### src/rtl/seq_arith_pkg.sv
// Shared encodings and helpers for the sequential (multi-cycle) arithmetic blocks.
// Holds the multiplier encodings and the constant-time divider state map.
package seq_arith_pkg;

    // Multiplier control encodings
    typedef enum logic [1:0] {
        MUL_IDLE  = 2'd0,
        MUL_INIT  = 2'd1,
        MUL_ADD   = 2'd2,
        MUL_FINAL = 2'd3
    } mul_state_e;

    localparam int MUL_STATE_W = 2;

    // Divider state numbering: IDLE, INIT, then SHIFT_i/TEST_i pairs from
    // i = WIDTH-1 down to 0, then FINAL. SHIFT states are even, TEST states odd.
    localparam int DIV_ST_IDLE = 0;
    localparam int DIV_ST_INIT = 1;

    function automatic int div_state_width(input int width);
        return $clog2(2 * width + 3);
    endfunction

    function automatic int div_st_shift(input int width, input int i);
        return 2 + 2 * (width - 1 - i);
    endfunction

    function automatic int div_st_test(input int width, input int i);
        return 3 + 2 * (width - 1 - i);
    endfunction

    function automatic int div_st_final(input int width);
        return 2 * width + 2;
    endfunction

    // Decoded kind of a divider state, used by the control FSM
    typedef enum logic [2:0] {
        PH_IDLE  = 3'd0,
        PH_INIT  = 3'd1,
        PH_SHIFT = 3'd2,
        PH_TEST  = 3'd3,
        PH_FINAL = 3'd4
    } div_phase_e;

endpackage

### src/rtl/divider_control_constant_time.sv
// Control FSM of the constant-time restoring divider: walks a fixed
// INIT / SHIFT_i / TEST_i / FINAL sequence and issues datapath strobes.
module divider_control_constant_time
    import seq_arith_pkg::*;
#(
    parameter int WIDTH = 4
) (
    input  logic clk,
    input  logic rst,
    input  logic start,
    input  logic ge,
    output logic load,
    output logic clear,
    output logic shift,
    output logic subtract,
    output logic busy,
    output logic quotientDone
);

    localparam int SW = div_state_width(WIDTH);
    localparam logic [SW-1:0] ST_IDLE  = SW'(DIV_ST_IDLE);
    localparam logic [SW-1:0] ST_INIT  = SW'(DIV_ST_INIT);
    localparam logic [SW-1:0] ST_FINAL = SW'(div_st_final(WIDTH));

    logic [SW-1:0] state;
    logic [SW-1:0] state_next;
    div_phase_e    phase;

    always_ff @(posedge clk) begin
        if (rst) begin
            state <= ST_IDLE;
        end else begin
            state <= state_next;
        end
    end

    // Unreachable encodings above FINAL decode as IDLE so the FSM self-recovers
    always_comb begin
        phase = PH_IDLE;
        if (state == ST_IDLE) begin
            phase = PH_IDLE;
        end else if (state == ST_INIT) begin
            phase = PH_INIT;
        end else if (state == ST_FINAL) begin
            phase = PH_FINAL;
        end else if (state > ST_FINAL) begin
            phase = PH_IDLE;
        end else if (state[0]) begin
            phase = PH_TEST;
        end else begin
            phase = PH_SHIFT;
        end
    end

    // INIT, SHIFT_i and TEST_i all advance to the next numbered state; TEST_0 + 1 is FINAL
    always_comb begin
        state_next   = state;
        load         = 1'b0;
        clear        = 1'b0;
        shift        = 1'b0;
        subtract     = 1'b0;
        quotientDone = 1'b0;
        busy         = (phase != PH_IDLE);
        unique case (phase)
            PH_IDLE: begin
                state_next = start ? ST_INIT : ST_IDLE;
            end
            PH_INIT: begin
                load       = 1'b1;
                clear      = 1'b1;
                state_next = state + SW'(1);
            end
            PH_SHIFT: begin
                shift      = 1'b1;
                state_next = state + SW'(1);
            end
            PH_TEST: begin
                subtract   = ge;
                state_next = state + SW'(1);
            end
            PH_FINAL: begin
                quotientDone = 1'b1;
                state_next   = ST_IDLE;
            end
            default: begin
                state_next = ST_IDLE;
            end
        endcase
    end

endmodule

### src/rtl/divider_constant_time.sv
// Constant-time unsigned restoring divider: datapath registers, comparator and
// subtractor, sequenced by divider_control_constant_time.
module divider_constant_time
    import seq_arith_pkg::*;
#(
    parameter int WIDTH = 4
) (
    input  logic             clk,
    input  logic             rst,
    input  logic             start,
    input  logic [WIDTH-1:0] dividend,
    input  logic [WIDTH-1:0] divisor,
    output logic [WIDTH-1:0] quotient,
    output logic [WIDTH-1:0] remainder,
    output logic             quotientDone,
    output logic             divByZero,
    output logic             busy
);

    logic [WIDTH-1:0] quo_reg;
    logic [WIDTH-1:0] dvs_reg;
    logic [WIDTH:0]   rem_reg;
    logic             dbz_reg;

    logic load;
    logic clear;
    logic shift;
    logic subtract;
    logic ge;

    // Compare at WIDTH+1 bits: the shifted partial remainder can reach 2*divisor-1
    assign ge = (rem_reg >= {1'b0, dvs_reg});

    divider_control_constant_time #(
        .WIDTH(WIDTH)
    ) u_control (
        .clk         (clk),
        .rst         (rst),
        .start       (start),
        .ge          (ge),
        .load        (load),
        .clear       (clear),
        .shift       (shift),
        .subtract    (subtract),
        .busy        (busy),
        .quotientDone(quotientDone)
    );

    // A zero divisor always compares ge, so every quotient bit sets and the
    // remainder ends up equal to the dividend with no special-case path
    always_ff @(posedge clk) begin
        if (rst) begin
            quo_reg <= '0;
            dvs_reg <= '0;
            rem_reg <= '0;
            dbz_reg <= 1'b0;
        end else begin
            if (load) begin
                dvs_reg <= divisor;
                dbz_reg <= (divisor == '0);
            end

            if (load) begin
                quo_reg <= dividend;
            end else if (shift) begin
                quo_reg <= {quo_reg[WIDTH-2:0], 1'b0};
            end else if (subtract) begin
                quo_reg[0] <= 1'b1;
            end

            if (clear) begin
                rem_reg <= '0;
            end else if (shift) begin
                rem_reg <= {rem_reg[WIDTH-1:0], quo_reg[WIDTH-1]};
            end else if (subtract) begin
                rem_reg <= rem_reg - {1'b0, dvs_reg};
            end
        end
    end

    assign quotient  = quo_reg;
    assign remainder = rem_reg[WIDTH-1:0];
    assign divByZero = dbz_reg;

endmodule

### config.mk
export PLATFORM = asap7
export DESIGN_NAME = divider_constant_time
export DESIGN_NICKNAME = d
export VERILOG_FILES = /design/src/rtl/seq_arith_pkg.sv /design/src/rtl/divider_control_constant_time.sv /design/src/rtl/divider_constant_time.sv
export SDC_FILE = /design/constraint.sdc
export NUM_CORES = 1
export LEC_CHECK = 0
export BUFFER_PORTS_ARGS = -buffer_cell BUFx4_ASAP7_75t_R
export CAP_MARGIN = 30
export CORE_MARGIN = 2
export CORE_UTILIZATION = 37
export CORNER = BC
export CTS_BUF_LIST = BUFx8_ASAP7_75t_R
export DETAILED_ROUTE_END_ITERATION = 8
export PLACE_DENSITY = 0.6
export SYNTH_ARGS = -nofsm -noshare
export SYNTH_HDL_FRONTEND = slang
export SYNTH_SLANG_ARGS = --single-unit
export TNS_END_PERCENT = 1
### constraint.sdc
# times in ps, capacitances in fF
create_clock -name clk -period 580 [get_ports clk]
set_input_delay 174 -clock clk [delete_from_list [all_inputs] [get_ports clk]]
set_output_delay 174 -clock clk [all_outputs]
set_load 0.5 [all_outputs]
## Word-level counts from Yosys, hierarchy flattened

Index checks and enable logic that the tools add are counted.

- Memories: 0
- Flip-flop bits (word level): 18
- Input bits: 11
- Memory bits (writable): 0
- Output and inout bits: 11
- Word-level logic and storage cells: 42
- ROM bits: 0
- Latch bits: 0

- $add $sub $neg: 2
- $mul: 0
- Multiplexer cells: 17
- Shift operators: 0
- Eq/ne operators: 6
- Divide/modulo/power cells: 0
- Reductions and logical operators: 9
- $lt $le $gt $ge: 2
- Bitwise gates (word level): 0

Operators with widths:

| cell | count |
|---|---|
| $mux 3 | 5 |
| $mux 5 | 2 |
| $logic_not 4->1 | 2 |
| $mux 1 | 8 |
| $pmux 4 s2 | 1 |
| $eq 3x2->1 const B | 2 |
| $reduce_bool 3->1 | 2 |
| $ge 5x4->1 | 1 |
| $sub 5x4->5 | 1 |
| $add 4x1->4 const B | 1 |
| $eq 4x1->1 const B | 1 |
| $eq 4x4->1 const B | 1 |
| $gt 4x4->1 const B | 1 |
| $mux 4 | 1 |
| $reduce_bool 2->1 | 2 |
| $eq 3x1->1 const B | 1 |
| $eq 3x3->1 const B | 1 |
| $logic_not 3->1 | 1 |
| $reduce_or 3->1 | 1 |
| $reduce_or 2->1 | 1 |

## Longest topological paths before layout

Gate-level depths: netlist (run 1).

- Depth after elaboration: 10
- Mapped depth: 8
- Gate-level depth less buffers: 8

## Cells and area by module

From an unflattened synthesis (run 1), not the netlist that was laid out.

- Cell total of the unflattened synthesis: 126
- Area total of the unflattened synthesis: 15.396 um2

By module, submodules not included:

| module | instances | cells an instance | sequential area each (um2) | area each (um2) |
|---|---|---|---|---|
| divider_constant_time | 1 | 93 | 4.082 | 11.168 |
| divider_control_constant_time | 1 | 33 | 1.166 | 4.228 |

## Worst setup path before layout (run 1)

Ideal clock, no wire load.

- Path kind: reg2out
- From: register u_control.state[1]
- To: output busy
- Data arrival time: 106.2 ps
- Required time: 406.0 ps
- Stages on the path, launching flop included: 4
- Buffers on the path: 1
- Slack: 299.8 ps
- Path through: DFFHQNx1 AND3x1 BUFx2 AOI22x1

- Longest elaborated chain between the ends: 6
- Elaborated cells on any way between the ends: 9
- Classes of those cells: order compare (1); eq/ne (2); mux (4); reduce/logical (2)

Ends and longest elaborated chain:

| what | line | text |
|---|---|---|
| start, declared | divider_control_constant_time.sv:25 | `logic [SW-1:0] state;` |
| start signal, assigned | divider_control_constant_time.sv:33 | `state <= state_next;` |
| $gt 4x4->1 | divider_control_constant_time.sv:46 | `end else if (state > ST_FINAL) begin` |
| $mux 3 | divider_control_constant_time.sv:46 |  |
| $mux 3 | divider_control_constant_time.sv:44 | `end else if (state == ST_FINAL) begin` |
| $mux 3 | divider_control_constant_time.sv:42 | `end else if (state == ST_INIT) begin` |
| $mux 3 (*) | divider_control_constant_time.sv:40 | `if (state == ST_IDLE) begin` |
| $reduce_bool 3->1 (*) | divider_control_constant_time.sv:63 | `busy = (phase != PH_IDLE);` |
| end, declared | divider_constant_time.sv:17 | `output logic busy` |

Every way passes the cells marked *; elsewhere a longest branch is shown, timed or not.

## Final worst setup path (run 1)

- From: register u_control.state[2]
- To: output busy

Same word-level chain as after synthesis.

==> flow_metrics.env, run 1 <==
export IMPL_outcome="finished clean"
export IMPL_fin_nets=162
export IMPL_postCtsHoldBufs=0
export IMPL_drt_pass1_iterations=2
export IMPL_drt_antenna_violating_nets=0
export IMPL_wl_per_cell_um=1.75
export IMPL_clkTransAtPathRegs_ps=12
export IMPL_rrSetupSlack_ps=363
export IMPL_io_buffers=21
export IMPL_clkPwrFrac_pct=25.8
export IMPL_nFillCells=219
export IMPL_gr_usage_m2_pct=7.59
export IMPL_placed_cell_area_um2=19.3
export IMPL_finalSetupViolCount=0
export IMPL_m3_usage_pct=7.31
export IMPL_grt_pass1_wl_um=563
export IMPL_fin_crit_sh_pct=60.4
export IMPL_power_frac_seq_pct=34.9
export IMPL_final_common_cell="BUFx4"
export IMPL_tightest_slew_ps=93.1
export IMPL_cp_max_fo=9
export IMPL_leakage_nw=13.0
export IMPL_grt_pass1_vias=1169
export IMPL_finalInstanceArea_um2=20.0
export IMPL_cts_resized=0
export IMPL_period_minus_slack_ps=350
export IMPL_p_int_w=0.000129
export IMPL_die_w_um=10.7
export IMPL_layout_drive_gt1_share_pct=41.6
export IMPL_combPwrFrac_pct=39.3
export IMPL_mostFrequentLayoutCells="21 x BUFx4, 19 x INVx1, 18 x DFFHQNx1"
export IMPL_track_usage_pct=3.95
export IMPL_numClockSinks=18
export IMPL_post_cts_repair_setup_buffers=0
export IMPL_slew_violations=0
export IMPL_die_area_um2=115
export IMPL_ys_seq_area_share_pct=31.4
export IMPL_cap_violations=0
export IMPL_clk_insertion_delay_late_ps=35
export IMPL_holdWs_ps=52.6
export IMPL_fin_tns_setup_ps=0
export IMPL_antenna_cells=0
export IMPL_die_h_um=10.7
export IMPL_largest_reg_flops=5
export IMPL_root_buffer="BUFx8"
export IMPL_grt_max_degree=17
export IMPL_io_pins=22
export IMPL_clock_skew_ps=2.07
export IMPL_avgViaCountPerCell=6.21
export IMPL_yosysWarnings=1
export IMPL_h_tree_depth=1
export IMPL_vias=1224
export IMPL_crit_arrival_ps=176
export IMPL_crit_slowest_cell="DFFHQNx1"
export IMPL_required_ps=406
export IMPL_ir_worst_vdd_mv=1.72
export IMPL_drcViolationCount=0
export IMPL_clock_fmax_mhz=2850
export IMPL_num_rows=24
export IMPL_busiest_layer="M2"
export IMPL_use_m4_pct=2.69
export IMPL_relSlewSlack_pct=70.9
export IMPL_wl_um=344
export IMPL_min_path_type="reg -> reg"
export IMPL_path_cells="AND3x1 -> AOI22x1 -> BUFx4"
export IMPL_routabilityCongestion=0.505
export IMPL_cp_end_kind="output port"
export IMPL_core_um2=43.0
export IMPL_clockBufferDepth=2
export IMPL_drt_iter0_drc=48
export IMPL_avgSynthCellArea_um2=0.125
export IMPL_hpwl_um=269
export IMPL_p_switching_w=0.0000557
export IMPL_syn_inst=134
export IMPL_grt_ovfl_total=0
export IMPL_start_kind="flop"
export IMPL_hold_violations=0
export IMPL_syn_area_um2=16.7
export IMPL_syn_nets=146
export IMPL_swShare_pct=30.1
export IMPL_cts_buffers=3
export IMPL_ys_types=31
export IMPL_areaGrowthSynthToFinish_pct=19.7
export IMPL_cts_tree="built"
export IMPL_rsz0062_at_grt="false"
export IMPL_p_per_area_nw_per_um2=9260
export IMPL_start_util_pct=38.8
export IMPL_ys_seq_elements=18
export IMPL_slowest_delay_ps=58
export IMPL_crit_type="reg -> out"
==> stage by stage <==
| step | instances | setup WS, ps | util, % | total power (W) |
|---|---|---|---|---|
| floorplan | 134 | 300 | - | 0.000129 |
| global placement | 193 | 270 | 44.8 | 0.000139 |
| detailed placement | 193 | 268 | 44.8 | 0.000139 |
| CTS | 197 | 229 | 46.4 | 0.000186 |
| global route | 197 | 224 | 46.4 | 0.000191 |
| finish | 197 | 230 | 46.4 | 0.000185 |
==> power by group through the flow <==
stage / combinational (W) / clock (W) / sequential [W]
3_3_place_gp: 0.0000725 / 0 / 0.0000660
3_5_place_dp: 0.0000726 / 0 / 0.0000661
5_1_grt: 0.0000764 / 0.0000497 / 0.0000651
2_1_floorplan: 0.0000655 / 0 / 0.0000635
6_report: 0.0000727 / 0.0000476 / 0.0000646
4_1_cts: 0.0000730 / 0.0000487 / 0.0000646
==> worst paths after layout <==
path / start / to / cells after the start
worst min register to register: divByZero$_SDFFE_PP0P_ / divByZero$_SDFFE_PP0P_ / 2
worst min-delay path: divByZero$_SDFFE_PP0P_ / divByZero$_SDFFE_PP0P_ / 2
worst max register to register: u_control.state[0]$_SDFF_PP0_ / quotient[0]$_SDFFE_PP0P_ / 5
worst max-delay path: u_control.state[2]$_SDFF_PP0_ / busy / 3
==> cells in the mapped netlist, drive strengths merged <==
cell    instances  area share (%)
DFFHQN         18              31
INV            19             5.0
FA              1             1.2
MAJ             2             1.7
NOR2            4             2.1
XNOR2           6             6.1
OA21            9             5.5
OA211          12             8.4
AOI22           2             1.7
XOR2            1            0.96
AO21            6             3.1
AO221           2             1.7
AOI21           2             1.4
AO22            2             1.6
NAND2           8             4.5
OAI21           3             2.1
AND2            8             4.2
OR3             2             1.1
AOI211          1             1.0
OR4             3             1.8
BUF            10             5.8
AO32            2             1.4
AND4            3             1.8
AND3            7             3.7
OR2             1            0.52
==> per-layer routing <==
metal / wire length (um) / share of wire, % / vias up
M1: - / - / 485
M6: 0 / 0 / 0
M3: 159 / 46 / 68
M7: 0 / 0 / -
M2: 126 / 37 / 655
M5: 20 / 5.8 / 0
M4: 37 / 11 / 16
==> worst max-delay path, delay by kind of cell, from the launching register on <==
family / cells / cell delay, ps
compound gates: 1 / 15
buf+inv: 1 / 23
flops: 1 / 58
simple gates: 1 / 45
==> area by class of cell <==
cell class / instances / area, um2 / area share, %
Multi-Input combinational cell: 87 / 9.65 / 48.3
Sequential cell: 18 / 5.25 / 26.3
Timing Repair Buffer: 21 / 2.14 / 10.7
Tap cell: 48 / 1.40 / 7.01
Inverter: 19 / 0.831 / 4.16
Clock buffer: 4 / 0.700 / 3.50
==> kinds of logic (layout without fill, tap and decap cells) <==
family	after synthesis	after routing	share of synthesized area, %
XOR/XNOR	7	7	7.07
buffers and inverters	29	44	10.7
AO/OA/AOI/OAI	41	41	28.0
AND/OR/NAND/NOR	36	36	19.8
flip-flops	18	18	31.4
adder cells (fa/ha/maj)	3	3	2.88
No activity file was read; power rests on OpenSTA's default activity.
==> inputs of run 2 (changes only) <==
--- a/config.mk
+++ b/config.mk
@@ -12,7 +12,7 @@
 export CORNER = BC
 export CTS_BUF_LIST = BUFx8_ASAP7_75t_R
 export DETAILED_ROUTE_END_ITERATION = 8
-export PLACE_DENSITY = 0.6
+export PLACE_DENSITY = 0.62
 export SYNTH_ARGS = -nofsm -noshare
 export SYNTH_HDL_FRONTEND = slang
 export SYNTH_SLANG_ARGS = --single-unit
==> constraint.sdc (replaced) <==
# times in ps, capacitances in fF
create_clock -name clk -period 320 [get_ports clk]
set_input_delay 96 -clock clk [delete_from_list [all_inputs] [get_ports clk]]
set_output_delay 96 -clock clk [all_outputs]
set_load 0.5 [all_outputs]
==> flow_metrics.env, run 2 (synthesized netlist as in run 1, its figures left out) <==
export IMPL_finalSetupViolCount=0
export IMPL_outcome="finished clean"
export IMPL_core_um2=43.0
export IMPL_io_pins=22
export IMPL_slew_violations=0
export IMPL_layout_drive_gt1_share_pct=41.2
export IMPL_antenna_cells=0
export IMPL_wl_um=334
export IMPL_hpwl_um=272
export IMPL_drt_iter0_drc=36
export IMPL_num_rows=24
export IMPL_die_h_um=10.7
export IMPL_io_buffers=21
export IMPL_rrSetupSlack_ps=102
export IMPL_clockBufferDepth=2
export IMPL_cts_resized=0
export IMPL_grt_ovfl_total=0
export IMPL_die_area_um2=115
export IMPL_grt_pass1_vias=1149
export IMPL_fin_tns_setup_ps=0
export IMPL_busiest_layer="M2"
export IMPL_rsz0062_at_grt="false"
export IMPL_numClockSinks=18
export IMPL_hold_violations=0
export IMPL_start_util_pct=38.8
export IMPL_mostFrequentLayoutCells="21 x BUFx4, 19 x INVx1, 18 x DFFHQNx1"
export IMPL_placed_cell_area_um2=19.3
export IMPL_h_tree_depth=1
export IMPL_clkTransAtPathRegs_ps=11
export IMPL_min_path_type="reg -> reg"
export IMPL_root_buffer="BUFx8"
export IMPL_die_w_um=10.7
export IMPL_post_cts_repair_setup_buffers=0
export IMPL_cts_tree="built"
export IMPL_clock_fmax_mhz=3700
export IMPL_drt_antenna_violating_nets=0
export IMPL_gr_usage_m2_pct=8.08
export IMPL_crit_arrival_ps=174
export IMPL_tightest_slew_ps=94.3
export IMPL_relSlewSlack_pct=70.5
export IMPL_cp_end_kind="output port"
export IMPL_track_usage_pct=3.84
export IMPL_r2r_end="quotient[0]$_SDFFE_PP0P_"
export IMPL_avgViaCountPerCell=6.05
export IMPL_drcViolationCount=0
export IMPL_grt_pass1_wl_um=553
export IMPL_min_from="divByZero$_SDFFE_PP0P_"
export IMPL_period_minus_slack_ps=270
export IMPL_cp_max_fo=9
export IMPL_place_ws_ps=87.8
export IMPL_whs_path_depth=2
export IMPL_worst_r2r_path_depth=5
export IMPL_postCtsHoldBufs=0
export IMPL_largest_reg_flops=5
export IMPL_fin_nets=162
export IMPL_drt_pass1_iterations=3
export IMPL_worst_slack_ps=49.7
export IMPL_final_common_cell="BUFx4"
export IMPL_wl_per_cell_um=1.70
export IMPL_fin_crit_sh_pct=84.5
export IMPL_crit_type="reg -> out"
export IMPL_ir_worst_vdd_mv=2.60
export IMPL_clock_skew_ps=0.947
export IMPL_start_kind="flop"
export IMPL_vias=1186
export IMPL_holdWs_ps=52.2
export IMPL_hold_end="divByZero$_SDFFE_PP0P_"
export IMPL_cts_buffers=3
export IMPL_m3_usage_pct=7.04
export IMPL_use_m4_pct=2.33
export IMPL_required_ps=224
export IMPL_finalInstanceArea_um2=19.8
export IMPL_worstReg2RegStart="u_control.state[0]$_SDFF_PP0_"
export IMPL_clk_insertion_delay_late_ps=33
export IMPL_areaGrowthSynthToFinish_pct=18.6
export IMPL_fin_util_pct=46.0
export IMPL_grt_max_degree=17
export IMPL_leakage_nw=12.8
export IMPL_p_per_area_nw_per_um2=16100
export IMPL_cap_violations=0
export IMPL_routabilityCongestion=0.493
-- run 2: cell count changes in the layout (fill, tap and decap cells not counted) --
cell / previous run / this run
BUFx8: 4 / 3
-- run 2: stage by stage --
stage,instances,power [W]
final,196,0.000318
after global routing,196,0.000330
after CTS,196,0.000319
after detailed placement,193,0.000251
after global placement,193,0.000251
after floorplan,134,0.000234
-- run 2: layer usage --
metal / routed length (um) / share of wire (%)
M5: 13 / 3.9
M4: 33 / 9.9
M3: 155 / 46
M7: 0 / 0
M2: 131 / 39
M6: 0 / 0
-- run 2: layout make-up --
cell class                 count  area (um2)
fill                         218        23.2
timing repair buffer          21        2.14
sequential                    18        5.25
clock buffer                   3       0.525
multi-input combinational     87        9.65
tap                           48        1.40
inverter                      19       0.831
-- run 2: worst max-delay path: stages (launching register included) --
cell      delay, ps
DFFHQNx1         57
AND3x1           44
AOI22x1          15
BUFx4            23
-- run 2: worst max path at each step --
stage                                  startpoint                 endpoint  cells past startpoint
global route        u_control.state[2]$_SDFF_PP0_                     busy                      3
global placement    u_control.state[2]$_SDFF_PP0_                     busy                      3
detailed placement  u_control.state[2]$_SDFF_PP0_                     busy                      3
floorplan                 dvs_reg[0]$_SDFFE_PP0P_  rem_reg[4]$_SDFFE_PP0P_                      8
finish              u_control.state[2]$_SDFF_PP0_                     busy                      3
CTS                 u_control.state[2]$_SDFF_PP0_                     busy                      3
-- run 2: where the power goes --
group / leakage (nW) / total (W) / internal [W] / switching (W)
sequential: 2.94 / 0.000117 / 0.000103 / 0.0000144
clock: 0.457 / 0.0000701 / 0.0000426 / 0.0000275
combinational: 9.45 / 0.000131 / 0.0000749 / 0.0000559
total: 12.8 / 0.000318 / 0.000220 / 0.0000979
==> inputs of run 3 (changes only) <==
==> constraint.sdc (replaced) <==
# times in ps, capacitances in fF
create_clock -name clk -period 243 [get_ports clk]
set_input_delay 72.9 -clock clk [delete_from_list [all_inputs] [get_ports clk]]
set_output_delay 72.9 -clock clk [all_outputs]
set_load 0.5 [all_outputs]
==> flow_metrics.env, run 3 (synthesized netlist as in run 1, its figures left out) <==
export IMPL_routabilityCongestion=0.491
export IMPL_io_pins=22
export IMPL_final_common_cell="BUFx4"
export IMPL_clock_skew_ps=2.05
export IMPL_cts_resized=0
export IMPL_postCtsHoldBufs=0
export IMPL_largest_reg_flops=5
export IMPL_die_area_um2=115
export IMPL_clock_fmax_mhz=4270
export IMPL_clockBufferDepth=2
export IMPL_finalInstanceArea_um2=20.2
export IMPL_cts_buffers=3
export IMPL_cp_end_kind="output port"
export IMPL_post_cts_repair_setup_buffers=0
export IMPL_wl_um=352
export IMPL_drt_pass1_iterations=2
export IMPL_layout_drive_gt1_share_pct=42.8
export IMPL_grt_pass1_wl_um=559
export IMPL_die_w_um=10.7
export IMPL_grt_ovfl_total=0
export IMPL_die_h_um=10.7
export IMPL_areaGrowthSynthToFinish_pct=21.2
export IMPL_wl_per_cell_um=1.76
export IMPL_leakage_nw=13.3
export IMPL_ir_worst_vdd_mv=4.78
export IMPL_crit_type="reg -> out"
export IMPL_relSlewSlack_pct=76.0
export IMPL_fin_nets=165
export IMPL_numClockSinks=18
export IMPL_required_ps=170
export IMPL_fin_tns_setup_ps=0
export IMPL_drcViolationCount=0
export IMPL_fin_crit_sh_pct=96.4
export IMPL_track_usage_pct=3.88
export IMPL_wl_m2_um=127
export IMPL_period_minus_slack_ps=234
export IMPL_tightest_slew_ps=76.7
export IMPL_grt_max_degree=13
export IMPL_placed_cell_area_um2=19.5
export IMPL_avgViaCountPerCell=6.21
export IMPL_finalSetupViolCount=0
export IMPL_hpwl_um=270
export IMPL_grt_pass1_vias=1154
export IMPL_num_rows=24
export IMPL_antenna_cells=0
export IMPL_outcome="finished clean"
export IMPL_cp_max_fo=7
export IMPL_wl_m3_um=167
export IMPL_root_buffer="BUFx8"
export IMPL_holdWs_ps=52.1
export IMPL_drt_antenna_violating_nets=0
export IMPL_drt_iter0_drc=32
export IMPL_min_path_type="in -> reg"
export IMPL_start_util_pct=38.8
export IMPL_hold_violations=0
export IMPL_clk_insertion_delay_late_ps=35
export IMPL_top_layer_used="M5"
export IMPL_core_um2=43.0
export IMPL_start_kind="flop"
export IMPL_vias=1242
export IMPL_mostFrequentLayoutCells="21 x BUFx4, 19 x INVx1, 18 x DFFHQNx1"
export IMPL_wl_m4_um=45
export IMPL_io_buffers=21
export IMPL_rsz0062_at_grt="false"
export IMPL_clkTransAtPathRegs_ps=13
export IMPL_p_per_area_nw_per_um2=22000
export IMPL_cts_tree="built"
export IMPL_cap_violations=0
export IMPL_slew_violations=0
export IMPL_crit_arrival_ps=161
export IMPL_h_tree_depth=1
-- run 3: cell count changes in the layout (fill, tap and decap cells not counted), sizes merged --
cell | before | now
BUF | 24 | 28
-- run 3: path summary, 6_finish.rpt --
check,from,to,slack (ps),cells after the start
max,u_control.state[1]$_SDFF_PP0_,busy,9,3
min,rst,u_control.state[0]$_SDFF_PP0_,52,2
max reg2reg,u_control.state[2]$_SDFF_PP0_,quotient[0]$_SDFFE_PP0P_,34,6
min reg2reg,divByZero$_SDFFE_PP0P_,divByZero$_SDFFE_PP0P_,52,2
-- run 3: layer usage --
layer  global-route usage (%)  vias to the layer above
M7                          0                        -
M1                          -                      490
M2                       7.78                      661
M5                       1.14                        0
M4                       2.61                       13
M6                          0                        0
M3                       7.39                       78
-- run 3: critical path, stage by stage, from the launching register on --
cell,delay [ps]
DFFHQNx1,58
AND3x1,33
AOI22x1,12
BUFx4,22
-- run 3: report_power, final --
| group | switching [W] | total (W) | internal, W |
|---|---|---|---|
| clock | 0.0000403 | 0.000115 | 0.0000744 |
| sequential | 0.0000184 | 0.000154 | 0.000135 |
| combinational | 0.0000757 | 0.000178 | 0.000102 |
-- run 3: area by class of cell --
cell class,instances,area (um2)
tap,48,1.40
clock buffer,4,0.700
multi-input combinational,87,9.65
timing repair buffer,24,2.41
fill,232,22.8
inverter,19,0.831
sequential,18,5.25
-- run 3: metrics by stage --
| stage | utilization, % | setup WS (ps) | cells | total power (W) |
|---|---|---|---|---|
| 6_report | 47.0 | 8.84 | 200 | 0.000446 |
| 5_1_grt | 47.0 | 3.78 | 200 | 0.000461 |
| 4_1_cts | 47.0 | 8.66 | 200 | 0.000449 |
| 3_5_place_dp | 45.4 | 29.7 | 196 | 0.000335 |
| 3_3_place_gp | 45.4 | 29.5 | 196 | 0.000335 |
| 2_1_floorplan | - | 36.4 | 134 | 0.000308 |
